The PDK used here is IHP SG13G2 with a modified .lib file: the timing, capacitance and power values were changed, while the .lef, .gds and wire RC files are unchanged. All results below are for the modified .lib, and differ from what the original PDK gives.

$ cat src/rtl/d_trigger_arbiter_if.sv
// Bundle between four requesters and the shared-word arbiter.
// Handshake: a requester holds req[i] with a stable data slice until ack[i] pulses; dropping req[i] while gnt[i] is high cancels the write.
interface d_trigger_arbiter_if #(parameter int WIDTH = 4);
  logic [3:0]         req;
  logic [4*WIDTH-1:0] data;
  logic [3:0]         gnt;
  logic [3:0]         ack;
  logic [WIDTH-1:0]   q;
  logic [1:0]         owner;
  logic               busy;

  modport master (output req, data, input gnt, ack, q, owner, busy);
  modport slave  (input req, data, output gnt, ack, q, owner, busy);
endinterface

$ cat src/rtl/d_trigger_arbiter.sv
// Round-robin arbiter for four writers sharing one stored word.
// One write takes three states: IDLE picks the winner, GRANT commits, ACK pulses.
module d_trigger_arbiter #(
  parameter int WIDTH = 4
) (
  input  logic                  clk,
  input  logic                  rst_n,
  d_trigger_arbiter_if.slave    bus,
  output logic [1:0]            dbg_state
);

  typedef enum logic [1:0] {
    IDLE  = 2'd0,
    GRANT = 2'd1,
    ACK   = 2'd2
  } state_t;

  state_t     state;
  logic [1:0] ptr;
  logic [1:0] wsel;
  logic [1:0] win;
  logic       found;
  logic [1:0] idx;

  // First requester at or after ptr, wrapping modulo four.
  always_comb begin
    found = 1'b0;
    win   = 2'd0;
    idx   = 2'd0;
    for (int k = 0; k < 4; k++) begin
      idx = ptr + 2'(k);
      if (!found && bus.req[idx]) begin
        found = 1'b1;
        win   = idx;
      end
    end
  end

  always_ff @(posedge clk or negedge rst_n) begin
    if (!rst_n) begin
      state     <= IDLE;
      ptr       <= 2'd0;
      wsel      <= 2'd0;
      bus.gnt   <= 4'd0;
      bus.ack   <= 4'd0;
      bus.q     <= '0;
      bus.owner <= 2'd0;
    end else begin
      case (state)
        IDLE: begin
          bus.ack <= 4'd0;
          if (found) begin
            bus.gnt <= 4'b0001 << win;
            wsel    <= win;
            state   <= GRANT;
          end else begin
            bus.gnt <= 4'd0;
          end
        end
        GRANT: begin
          bus.gnt <= 4'd0;
          // A winner that dropped its request forfeits the slot without touching ptr.
          if (bus.req[wsel]) begin
            bus.q     <= bus.data[int'(wsel)*WIDTH +: WIDTH];
            bus.owner <= wsel;
            bus.ack   <= 4'b0001 << wsel;
            ptr       <= wsel + 2'd1;
            state     <= ACK;
          end else begin
            state     <= IDLE;
          end
        end
        ACK: begin
          bus.ack <= 4'd0;
          state   <= IDLE;
        end
        default: begin
          bus.gnt <= 4'd0;
          bus.ack <= 4'd0;
          state   <= IDLE;
        end
      endcase
    end
  end

  assign bus.busy  = (state != IDLE);
  assign dbg_state = state;

endmodule

$ cat src/flat_wrapper.sv
// flat-port wrapper written by rule: the top's interface ports become plain ports
module d_trigger_arbiter_flat 
#(
  parameter int WIDTH = 4
)
  (clk, rst_n, dbg_state, bus_req, bus_data, bus_gnt, bus_ack, bus_q, bus_owner, bus_busy);
  d_trigger_arbiter_if #(.WIDTH(WIDTH)) bus_i ();
  input  logic clk;
  input  logic rst_n;
  output logic [1:0] dbg_state;
  input wire logic [$bits(bus_i.req)-1:0] bus_req;
  input wire logic [$bits(bus_i.data)-1:0] bus_data;
  output wire logic [$bits(bus_i.gnt)-1:0] bus_gnt;
  output wire logic [$bits(bus_i.ack)-1:0] bus_ack;
  output wire logic [$bits(bus_i.q)-1:0] bus_q;
  output wire logic [$bits(bus_i.owner)-1:0] bus_owner;
  output wire logic [$bits(bus_i.busy)-1:0] bus_busy;
  assign bus_i.req = bus_req;
  assign bus_i.data = bus_data;
  assign bus_gnt = bus_i.gnt;
  assign bus_ack = bus_i.ack;
  assign bus_q = bus_i.q;
  assign bus_owner = bus_i.owner;
  assign bus_busy = bus_i.busy;
  d_trigger_arbiter #(.WIDTH(WIDTH)) u_core (.clk(clk), .rst_n(rst_n), .bus(bus_i), .dbg_state(dbg_state));
endmodule
$ cat config.mk
export PLATFORM = ihp-sg13g2
export DESIGN_NAME = d_trigger_arbiter_flat
export DESIGN_NICKNAME = d
export VERILOG_FILES = /design/src/rtl/d_trigger_arbiter_if.sv /design/src/rtl/d_trigger_arbiter.sv /design/src/flat_wrapper.sv
export SDC_FILE = /design/constraint.sdc
export NUM_CORES = 1
export LEC_CHECK = 0
export ABC_AREA = 1
export BUFFER_PORTS_ARGS = -buffer_cell sg13g2_buf_2
export CORE_UTILIZATION = 45
export CTS_BUF_LIST = sg13g2_buf_16
export DETAILED_ROUTE_END_ITERATION = 12
export HOLD_SLACK_MARGIN = 0.15
export LIB_FILES = /design/modified/sg13g2_stdcell_typ_1p20V_25C.lib
export PLACE_DENSITY = 0.73
export SYNTH_ARGS = -nofsm -noshare
export SYNTH_HDL_FRONTEND = slang
export SYNTH_SLANG_ARGS = --single-unit
export TNS_END_PERCENT = 10
$ cat constraint.sdc
create_clock -name clk -period 2 [get_ports clk]
set_input_delay 0.4 -clock clk [delete_from_list [all_inputs] [get_ports clk]]
set_output_delay 0.4 -clock clk [all_outputs]
set_load 0.01 [all_outputs]
$ cat ihp-sg13g2_excerpts/config.mk
# Some lines of ihp-sg13g2/config.mk
# A value set with ?= is a default, which the design's own settings replace.
export DONT_USE_CELLS += \
sg13g2_lgcp_1 \
sg13g2_sighold \
sg13g2_slgcp_1 \
sg13g2_dfrbp_2
export MIN_ROUTING_LAYER    ?= Metal2
export MAX_ROUTING_LAYER    ?= Metal5
$ cat ihp-sg13g2_excerpts/tech.lef
# Some lines of ihp-sg13g2/lef/sg13g2_tech.lef
LAYER Metal1
  TYPE ROUTING ;
  DIRECTION HORIZONTAL ;
  PITCH 0.42 ;
  WIDTH 0.16 ;
END Metal1
LAYER Metal2
  TYPE ROUTING ;
  DIRECTION VERTICAL ;
  PITCH 0.48 ;
  WIDTH 0.20 ;
END Metal2
LAYER Metal3
  TYPE ROUTING ;
  DIRECTION HORIZONTAL ;
  PITCH 0.42 ;
  WIDTH 0.20 ;
END Metal3
LAYER Metal4
  TYPE ROUTING ;
  DIRECTION VERTICAL ;
  PITCH 0.48 ;
  WIDTH 0.20 ;
END Metal4
LAYER Metal5
  TYPE ROUTING ;
  DIRECTION HORIZONTAL ;
  PITCH 0.42 ;
  WIDTH 0.20 ;
END Metal5
# Some lines of ihp-sg13g2/lef/sg13g2_stdcell.lef
SITE CoreSite
  CLASS CORE ;
  SIZE 0.48 BY 3.78 ;
END CoreSite
$ cat ihp-sg13g2_excerpts/setRC.tcl
# Some lines of ihp-sg13g2/setRC.tcl
# kohm/um and pF/um, for estimates until the routed wires are extracted.
set_layer_rc -layer Metal2 -resistance 2.53519E-03 -capacitance 1.69121E-04
set_layer_rc -layer Metal3 -resistance 1.54329E-03 -capacitance 1.82832E-04
set_layer_rc -layer Metal4 -resistance 6.31424E-04 -capacitance 1.66454E-04
set_layer_rc -layer Metal5 -resistance 6.84051E-04 -capacitance 8.57431E-05
set_wire_rc -signal -resistance 2.07259E-03 -capacitance 1.73072E-04
set_wire_rc -clock -resistance 2.48603E-03 -capacitance 1.44812E-04
$ cat ihp-sg13g2_excerpts/modified/cells.lib
/* Modified .lib (not the original IHP SG13G2 values) */
/* An excerpt, not the whole library; the values are the modified ones that the flow read. It holds,
   for a selection of cell families, the type with the most total area after synthesis. It also
   covers part of the worst setup path after layout. Delay tables are given for some arcs of that
   path, cut to the rows and columns near its slews and loads. Where several tables fit an arc's
   edges, the slowest sets its delay; tables that set no delay on this path are left out. The other
   tables are samples, cut to their first index points. Other cells, attributes and tables are
   omitted. */
/* /design/modified/sg13g2_stdcell_typ_1p20V_25C.lib (modified) */
library (sg13g2_stdcell_typ_1p20V_25C) {
  delay_model : table_lookup;
  capacitive_load_unit (1,pf);
  leakage_power_unit : "1pW";
  time_unit : "1ns";
  voltage_unit : "1V";
  nom_voltage : 1.2;
  power_lut_template (POWER_7x7ds1) {
    variable_1 : input_transition_time;
    variable_2 : total_output_net_capacitance;
  }
  lu_table_template (TIMING_DELAY_7x7ds1) {
    variable_1 : input_net_transition;
    variable_2 : total_output_net_capacitance;
  }
  power_lut_template (passive_POWER_7x1ds1) {
    variable_1 : input_transition_time;
  }
  cell (sg13g2_a22oi_1) {
    area : 10.8486;
    cell_leakage_power : 288.839;
    pin (Y) {
      direction : "output";
      function : "!((A1*A2)+(B1*B2))";
      max_capacitance : 0.3;
      timing () {
        related_pin : "B2";
        timing_sense : negative_unate;
        timing_type : combinational;
        when : "(A1 * !A2)";
        cell_fall (TIMING_DELAY_7x7ds1) {
          index_1 ("0.0186, 0.0966, 0.174, 0.3294");
          index_2 ("0.001, 0.0234, 0.039");
          values ( \
            "0.0269901, 0.100236, 0.150179", \
            "0.0466832, 0.132927, 0.183409", \
            "0.0578595, 0.161091, 0.214771", \
            "0.0729938, 0.205181, 0.267921" \
          );
        }
      }
      internal_power () {
        related_pin : "B2";
        rise_power (POWER_7x7ds1) {
          index_1 ("0.0186, 0.0966");
          index_2 ("0.001, 0.0234");
          values ( \
            "0.00391559, 0.00428533", \
            "0.00351489, 0.00394318" \
          );
        }
      }
    }
    pin (A1) {
      direction : "input";
      capacitance : 0.00325879;
    }
    pin (A2) {
      direction : "input";
      capacitance : 0.00325047;
    }
    pin (B1) {
      direction : "input";
      capacitance : 0.00318976;
    }
    pin (B2) {
      direction : "input";
      capacitance : 0.00316616;
    }
  }
  cell (sg13g2_and2_1) {
    area : 9.072;
    cell_leakage_power : 149.995;
    pin (X) {
      direction : "output";
      function : "(A*B)";
      max_capacitance : 0.3;
      timing () {
        related_pin : "A";
        timing_sense : positive_unate;
        timing_type : combinational;
        cell_rise (TIMING_DELAY_7x7ds1) {
          index_1 ("0.0186, 0.0966");
          index_2 ("0.001, 0.0234");
          values ( \
            "0.0669605, 0.136433", \
            "0.0994721, 0.169927" \
          );
        }
      }
    }
    pin (A) {
      direction : "input";
      capacitance : 0.00223745;
    }
    pin (B) {
      direction : "input";
      capacitance : 0.00223179;
    }
  }
  cell (sg13g2_buf_1) {
    area : 7.2576;
    pin (X) {
      direction : "output";
      function : "A";
      max_capacitance : 0.3;
      timing () {
        related_pin : "A";
        timing_sense : positive_unate;
        timing_type : combinational;
        cell_rise (TIMING_DELAY_7x7ds1) {
          index_1 ("0.0186, 0.0966");
          index_2 ("0.001, 0.0234, 0.039, 0.0648");
          values ( \
            "0.0387667, 0.0899457, 0.123935, 0.180039", \
            "0.06472, 0.116398, 0.150443, 0.206458" \
          );
        }
      }
    }
    pin (A) {
      direction : "input";
      capacitance : 0.00217285;
    }
  }
  cell (sg13g2_buf_16) {
    area : 45.36;
    cell_leakage_power : 1897.98;
    pin (X) {
      direction : "output";
      function : "A";
      max_capacitance : 4.8;
    }
    pin (A) {
      direction : "input";
      capacitance : 0.0163679;
    }
  }
  cell (sg13g2_dfrbpq_1) {
    area : 48.9888;
    cell_leakage_power : 852.562;
    pin (Q) {
      direction : "output";
      function : "IQ";
      max_capacitance : 0.3;
      timing () {
        related_pin : "CLK";
        timing_sense : non_unate;
        timing_type : rising_edge;
        cell_rise (TIMING_DELAY_7x7ds1) {
          index_1 ("0.0186, 0.0966");
          index_2 ("0.0234, 0.039, 0.0648");
          values ( \
            "0.170598, 0.203951, 0.259291", \
            "0.199971, 0.233413, 0.288477" \
          );
        }
      }
    }
    pin (CLK) {
      direction : "input";
      capacitance : 0.00312974;
      internal_power () {
        rise_power (passive_POWER_7x1ds1) {
          index_1 ("0.0186, 0.0966");
          values ( \
            "0.0143608, 0.0138587" \
          );
        }
      }
    }
    pin (D) {
      direction : "input";
      capacitance : 0.00160417;
    }
    pin (RESET_B) {
      direction : "input";
      capacitance : 0.00574793;
    }
    ff (IQ,IQN) {
      clear : "RESET_B'";
      clocked_on : "CLK";
      next_state : "D";
    }
  }
  cell (sg13g2_inv_1) {
    area : 5.4432;
    cell_leakage_power : 82.5342;
    pin (Y) {
      direction : "output";
      function : "!(A)";
      max_capacitance : 0.3;
    }
    pin (A) {
      direction : "input";
      capacitance : 0.00301082;
    }
  }
  cell (sg13g2_inv_4) {
    area : 10.8864;
    pin (Y) {
      direction : "output";
      function : "!(A)";
      max_capacitance : 1.2;
      timing () {
        related_pin : "A";
        timing_sense : negative_unate;
        timing_type : combinational;
        cell_fall (TIMING_DELAY_7x7ds1) {
          index_1 ("0.0966, 0.174");
          index_2 ("0.001, 0.0936");
          values ( \
            "0.0316605, 0.1165", \
            "0.0395346, 0.150111" \
          );
        }
      }
    }
    pin (A) {
      direction : "input";
      capacitance : 0.0117822;
    }
  }
  cell (sg13g2_nand2_1) {
    area : 7.2576;
    cell_leakage_power : 158.429;
    pin (Y) {
      direction : "output";
      function : "!(A*B)";
      max_capacitance : 0.3;
      internal_power () {
        related_pin : "B";
        rise_power (POWER_7x7ds1) {
          index_1 ("0.0186, 0.0966, 0.174");
          index_2 ("0.001, 0.0234, 0.039");
          values ( \
            "0.00264705, 0.00284726, 0.00281376", \
            "0.00244003, 0.00266253, 0.00266958", \
            "0.00259791, 0.00257885, 0.0026292" \
          );
        }
      }
    }
    pin (A) {
      direction : "input";
      capacitance : 0.00343426;
    }
    pin (B) {
      direction : "input";
      capacitance : 0.00354396;
    }
  }
  cell (sg13g2_nand2_2) {
    area : 10.8864;
    pin (Y) {
      direction : "output";
      function : "!(A*B)";
      max_capacitance : 0.6;
      timing () {
        related_pin : "A";
        timing_sense : negative_unate;
        timing_type : combinational;
        cell_fall (TIMING_DELAY_7x7ds1) {
          index_1 ("0.0186, 0.0966");
          index_2 ("0.001, 0.0468");
          values ( \
            "0.0199865, 0.0925106", \
            "0.0350382, 0.122317" \
          );
        }
      }
    }
    pin (A) {
      direction : "input";
      capacitance : 0.00665403;
    }
    pin (B) {
      direction : "input";
      capacitance : 0.00679862;
    }
  }
  cell (sg13g2_nor2_1) {
    area : 7.2576;
    cell_leakage_power : 118.581;
    pin (Y) {
      direction : "output";
      function : "!(A+B)";
      max_capacitance : 0.3;
    }
    pin (A) {
      direction : "input";
      capacitance : 0.00374004;
    }
    pin (B) {
      direction : "input";
      capacitance : 0.00359044;
    }
  }
  cell (sg13g2_nor2_2) {
    area : 10.8864;
    pin (Y) {
      direction : "output";
      function : "!(A+B)";
      max_capacitance : 0.3;
      timing () {
        related_pin : "B";
        timing_sense : negative_unate;
        timing_type : combinational;
        cell_rise (TIMING_DELAY_7x7ds1) {
          index_1 ("0.0186, 0.0966");
          index_2 ("0.001, 0.0234, 0.039");
          values ( \
            "0.0226745, 0.0725016, 0.105832", \
            "0.037657, 0.0972667, 0.131345" \
          );
        }
      }
    }
    pin (A) {
      direction : "input";
      capacitance : 0.00713808;
    }
    pin (B) {
      direction : "input";
      capacitance : 0.00689331;
    }
  }
  cell (sg13g2_o21ai_1) {
    area : 9.072;
    cell_leakage_power : 214.022;
    pin (Y) {
      direction : "output";
      function : "!((A1+A2)*B1)";
      max_capacitance : 0.3;
      timing () {
        related_pin : "B1";
        timing_sense : negative_unate;
        timing_type : combinational;
        when : "(!A1 * A2)";
        cell_rise (TIMING_DELAY_7x7ds1) {
          index_1 ("0.0186, 0.0966, 0.174");
          index_2 ("0.001, 0.0234, 0.039");
          values ( \
            "0.0290945, 0.115288, 0.173328", \
            "0.0554911, 0.163454, 0.222756", \
            "0.0693887, 0.20363, 0.267789" \
          );
        }
      }
    }
    pin (A1) {
      direction : "input";
      capacitance : 0.00374242;
    }
    pin (A2) {
      direction : "input";
      capacitance : 0.00370807;
    }
    pin (B1) {
      direction : "input";
      capacitance : 0.00356269;
    }
  }
  cell (sg13g2_xnor2_1) {
    area : 14.5152;
    cell_leakage_power : 340.842;
    pin (Y) {
      direction : "output";
      function : "!(A^B)";
      max_capacitance : 0.3;
      timing () {
        related_pin : "A";
        timing_sense : non_unate;
        timing_type : combinational;
        cell_rise (TIMING_DELAY_7x7ds1) {
          index_1 ("0.0186, 0.0966");
          index_2 ("0.001, 0.0234");
          values ( \
            "0.0337256, 0.115577", \
            "0.0508014, 0.135521" \
          );
        }
      }
    }
    pin (A) {
      direction : "input";
      capacitance : 0.0059591;
    }
    pin (B) {
      direction : "input";
      capacitance : 0.00539361;
    }
  }
}
The following results are with the modified .lib, not the original.
# The excerpt's cells in the synthesized netlist
[synth_cell_usage] lib_cell="dfrbpq_1" count=20 area_um2=979.8
[synth_cell_usage] lib_cell="nand2_1" count=40 area_um2=290.3
[synth_cell_usage] lib_cell="a22oi_1" count=10 area_um2=108.5
[synth_cell_usage] lib_cell="nor2_1" count=13 area_um2=94.3
[synth_cell_usage] lib_cell="nand2_2" count=7 area_um2=76.2
[synth_cell_usage] lib_cell="nor2_2" count=6 area_um2=65.3
[synth_cell_usage] lib_cell="o21ai_1" count=6 area_um2=54.4
[synth_cell_usage] lib_cell="buf_16" count=1 area_um2=45.4
[synth_cell_usage] lib_cell="inv_1" count=8 area_um2=43.5
[synth_cell_usage] lib_cell="and2_1" count=4 area_um2=36.3
[synth_cell_usage] lib_cell="inv_4" count=3 area_um2=32.7
[synth_cell_usage] lib_cell="xnor2_1" count=1 area_um2=14.5
[synth_cell_usage] lib_cell="other types (10)" count=33 area_um2=332.0
[synth_cell_usage] lib_cell="all cells" count=152 area_um2=2173.3

# Slew, load and delay along the final worst setup path
# With extracted wires. A load is pins plus wire; the timer also models wire resistance, so a delay can differ from the table's value at that load.
[layout_launch] path_type="flip-flop to flip-flop" launch_clk_at_ns=0.1000
[layout_path_arcs] lib_cell="dfrbpq_1" arc="CLK to Q" edge_in_out="rise to rise" wire_delay_in_ns=0.0000 input_transition_ns=0.0160 fanout=5 output_load_pF=0.0432 cell_delay_ns=0.2114
[layout_path_arcs] lib_cell="inv_4" arc="A to Y" edge_in_out="rise to fall" wire_delay_in_ns=0.0008 input_transition_ns=0.1385 fanout=2 output_load_pF=0.0126 cell_delay_ns=0.0483
[layout_path_arcs] lib_cell="nor2_2" arc="B to Y" edge_in_out="fall to rise" wire_delay_in_ns=0.0001 input_transition_ns=0.0334 fanout=6 output_load_pF=0.0344 cell_delay_ns=0.1006
[layout_path_arcs] lib_cell="a22oi_1" arc="B2 to Y" edge_in_out="rise to fall" wire_delay_in_ns=0.0002 input_transition_ns=0.1142 fanout=1 output_load_pF=0.0045 cell_delay_ns=0.0633
[layout_path_arcs] lib_cell="nor2b_2" arc="B_N to Y" edge_in_out="fall to fall" wire_delay_in_ns=0.0000 input_transition_ns=0.0536 fanout=3 output_load_pF=0.0213 cell_delay_ns=0.0826
[layout_path_arcs] lib_cell="inv_4" arc="A to Y" edge_in_out="fall to rise" wire_delay_in_ns=0.0001 input_transition_ns=0.0359 fanout=2 output_load_pF=0.0170 cell_delay_ns=0.0323
[layout_path_arcs] lib_cell="nand2_2" arc="A to Y" edge_in_out="rise to fall" wire_delay_in_ns=0.0002 input_transition_ns=0.0267 fanout=5 output_load_pF=0.0287 cell_delay_ns=0.0662
[layout_path_arcs] lib_cell="inv_4" arc="A to Y" edge_in_out="fall to rise" wire_delay_in_ns=0.0002 input_transition_ns=0.0808 fanout=7 output_load_pF=0.0287 cell_delay_ns=0.0543
[layout_path_arcs] lib_cell="buf_1" arc="A to X" edge_in_out="rise to rise" wire_delay_in_ns=0.0004 input_transition_ns=0.0451 fanout=8 output_load_pF=0.0372 cell_delay_ns=0.1287
[layout_path_arcs] lib_cell="nand2_1" arc="A to Y" edge_in_out="rise to fall" wire_delay_in_ns=0.0005 input_transition_ns=0.1223 fanout=2 output_load_pF=0.0122 cell_delay_ns=0.0845
[layout_path_arcs] lib_cell="o21ai_1" arc="B1 to Y" edge_in_out="fall to rise" wire_delay_in_ns=0.0002 input_transition_ns=0.0684 fanout=1 output_load_pF=0.0042 cell_delay_ns=0.0601
[layout_capture] arrival_ns=1.0350 required_time_ns=1.9931 slack_ns=0.9581

The following results are with the modified .lib, not the original.
==> results.py <==
metrics = {
    "setup_path": {
        "critical_path_arrival_ns": 1.03,
        "crit_path_top_delay_cell": "dfrbpq_1",
        "crit_type": "register to register",
        "cp-start-kind": "register",
        "path_delay_family": "simple AND/OR/NAND/NOR gates",
        "worst_path_most_repeated_cell": "inv_4",
        "crit_path_end_kind": "register",
        "cp_max_fo": 8,
        "cp_num_buf_inv": 4,
        "cpPeakStageDelay_ns": 0.21,
        "crit_required_ns": 1.99,
        "path_cells": "inv_4, nor2_2, a22oi_1, nor2b_2, inv_4, nand2_2, inv_4, buf_1, nand2_1, o21ai_1",
    },
    "layout": {
        "diodes": 0,
        "syn_to_final_growth_pct": 24.8,
        "instances_no_fill": 198,
        "nets": 222,
        "final_layout_size_suffix_gt1_share_pct": 33.3,
    },
    "routing": {
        "vias_per_cell": 5.66,
        "drtAntennaViolNets": 0,
        "remaining_drc_errors": 0,
        "wl_per_cell_um": 23.1,
        "vias": 1120,
        "first_pass_iters": 4,
        "wirelength_um": 4580,
        "drtIter0Drc": 69,
    },
    "die": {
        "die-area_um2": 10900,
        "ios": 39,
        "start_util_pct": 46.2,
        "die_h_um": 105,
        "coreArea_um2": 4700,
        "rows": 18,
        "die_w_um": 105,
        "num_tap_cells": 0,
    },
    "clock_network": {
        "worstSkewPairLatency_ns": 0.10,
        "cts_tree": "done",
        "ctsHoldBuffers": 0,
        "cts.htree.levels": 2,
        "cts_sinks": 20,
        "cts_buffers": 5,
        "clkSlewWorstSetupHoldPaths_ns": 0.02,
        "cts_setup_buffers": 0,
        "cts_buffer_depth": 2,
        "cts_resized": 0,
        "cts_root_buffer": "buf_16",
    },
    "grt": {
        "gr-usage-all-layers_pct": 6.04,
        "grt.overflow.total": 0,
        "grt_pass1_wl_um": 7070,
        "antenna_found_initial": 0,
        "grt_max_degree": 9,
        "grt_pass1_vias": 1133,
    },
    "timing": {
        "tightest_slew_ns": 0.186,
        "drv_fanout": 0,
        "slew_viol_final": 0,
        "hold_viol_final": 0,
        "finalCritPeriodShare_pct": 52.1,
        "setup_tns_ns": 0,
        "rsz0062_at_grt": "no",
        "max_clock_freq_mhz": 960,
        "fin_crit_ns": 1.04,
        "setup_violations": 0,
        "whs_ns": 0.222,
        "relSlewSlack_pct": 92.6,
        "clock_skew_ns": 0.000693,
    },
    "job": {
        "max_cap_viol_count": 0,
    },
    "placed_design": {
        "placedCellCount": 193,
        "gp_congestion": 0.517,
        "port_buffers": 38,
        "dp_hpwl_um": 3600,
    },
    "power": {
        "leakage_nw": 232,
        "power_density_nw_per_um2": 955,
        "finalPower_w": 0.00259,
        "irDropWorstVdd_uv": 8610,
    },
    "yosys": {
        "ys_warn_count": 1,
        "synth.yosys.seq_area_share_pct": 45.1,
        "synth-seq-cells": 20,
        "netlist_area_um2": 2170,
        "synthDistinctLibCells": 22,
        "synthCells": 152,
        "synth-main-ff-cell": "dfrbpq_1",
        "syn_area_per_cell_um2": 14.3,
        "syn_nets": 174,
    },
    "status": {
        "status": "completed",
    },
    "worst_hold_path": {
        "min_path_type": "register to register",
    },
}
-- power by group --
group,switching [W],internal (W)
Combinational,0.000531,0.000387
Clock,0.000132,0.000444
Sequential,0.0000945,0.00100
Total,0.000758,0.00183
-- metrics by stage --
step	area, um2	setup slack [ns]	utilization, %
global route	2710	0.873	57.7
detailed placement	2490	0.916	52.9
floorplan	2170	1.10	-
finish	2710	0.958	57.7
global placement	2490	0.939	52.9
CTS	2710	0.957	57.7
-- logic make-up after synthesis --
group | Yosys count | synth area share [%]
flip-flops | 20 | 45.1
AND/OR/NAND/NOR | 92 | 35.7
XOR/XNOR | 1 | 0.668
buffers and inverters | 17 | 8.52
AO/OA/AOI/OAI | 22 | 10.0
-- state kept, by name, summed over array words and instances (netlist names) --
name and flops:
u_core.bus.ack 4, u_core.bus.gnt 4, u_core.bus.q 4, u_core.bus.owner 2
u_core.dbg_state 2, u_core.ptr 2, u_core.wsel 2
-- cells in the final DEF (no fill, tap or decap) --
cell type,instances
a21oi_1,6
a22oi_1,10
and2_1,4
buf_1,5
buf_16,5
buf_2,38
dfrbpq_1,20
inv_1,8
inv_2,3
inv_4,3
inv_8,1
nand2_1,40
nand2_2,7
nand2b_1,5
nand2b_2,1
nand3_1,12
nand4_1,1
nor2_1,13
nor2_2,6
nor2b_1,1
nor2b_2,2
o21ai_1,6
xnor2_1,1
-- routing by layer --
layer | track usage, % | vias to the layer above | wire length [um]
Metal1 | - | 603 | -
Metal2 | 16.7 | 501 | 2630
Metal3 | 8.55 | 16 | 1880
Metal4 | 0 | 0 | 65
Metal5 | 0 | - | 0
-- Yosys cell counts, types with 2 or more instances --
master | count | area, um2
a21oi_1 | 6 | 54.4
a22oi_1 | 10 | 108
and2_1 | 4 | 36.3
dfrbpq_1 | 20 | 980
inv_1 | 8 | 43.5
inv_2 | 3 | 21.8
inv_4 | 3 | 32.7
nand2_1 | 40 | 290
nand2_2 | 7 | 76.2
nand2b_1 | 5 | 45.4
nand3_1 | 12 | 109
nor2_1 | 13 | 94.3
nor2_2 | 6 | 65.3
nor2b_2 | 2 | 25.4
o21ai_1 | 6 | 54.4
-- final cells by class --
class,instances,area [um2]
fillers,277,1990
multi-input cells,115,1010
clock buffers,5,227
repair buffers,43,381
flip-flops and latches,20,980
inverters,15,116
-- final timing paths --
path                                      to  cells past startpoint              start  slack (ns)
min                        u_core.bus.gnt[2]                      2  u_core.bus.gnt[2]        0.22
max reg2reg                u_core.bus.ack[1]                     10     u_core.wsel[0]        0.96
min in group asynchronous    u_core.bus.q[3]                      1              rst_n        0.50
min reg2reg                u_core.bus.gnt[2]                      2  u_core.bus.gnt[2]        0.22
max in group asynchronous  u_core.bus.gnt[0]                      2              rst_n        1.27
max                        u_core.bus.ack[1]                     10     u_core.wsel[0]        0.96
-- worst min-delay path: stages, from the launching register on --
cell      delay, ns
dfrbpq_1       0.13
nand3_1        0.03
nand2_1        0.03
(Power assumes the default switching activity.)
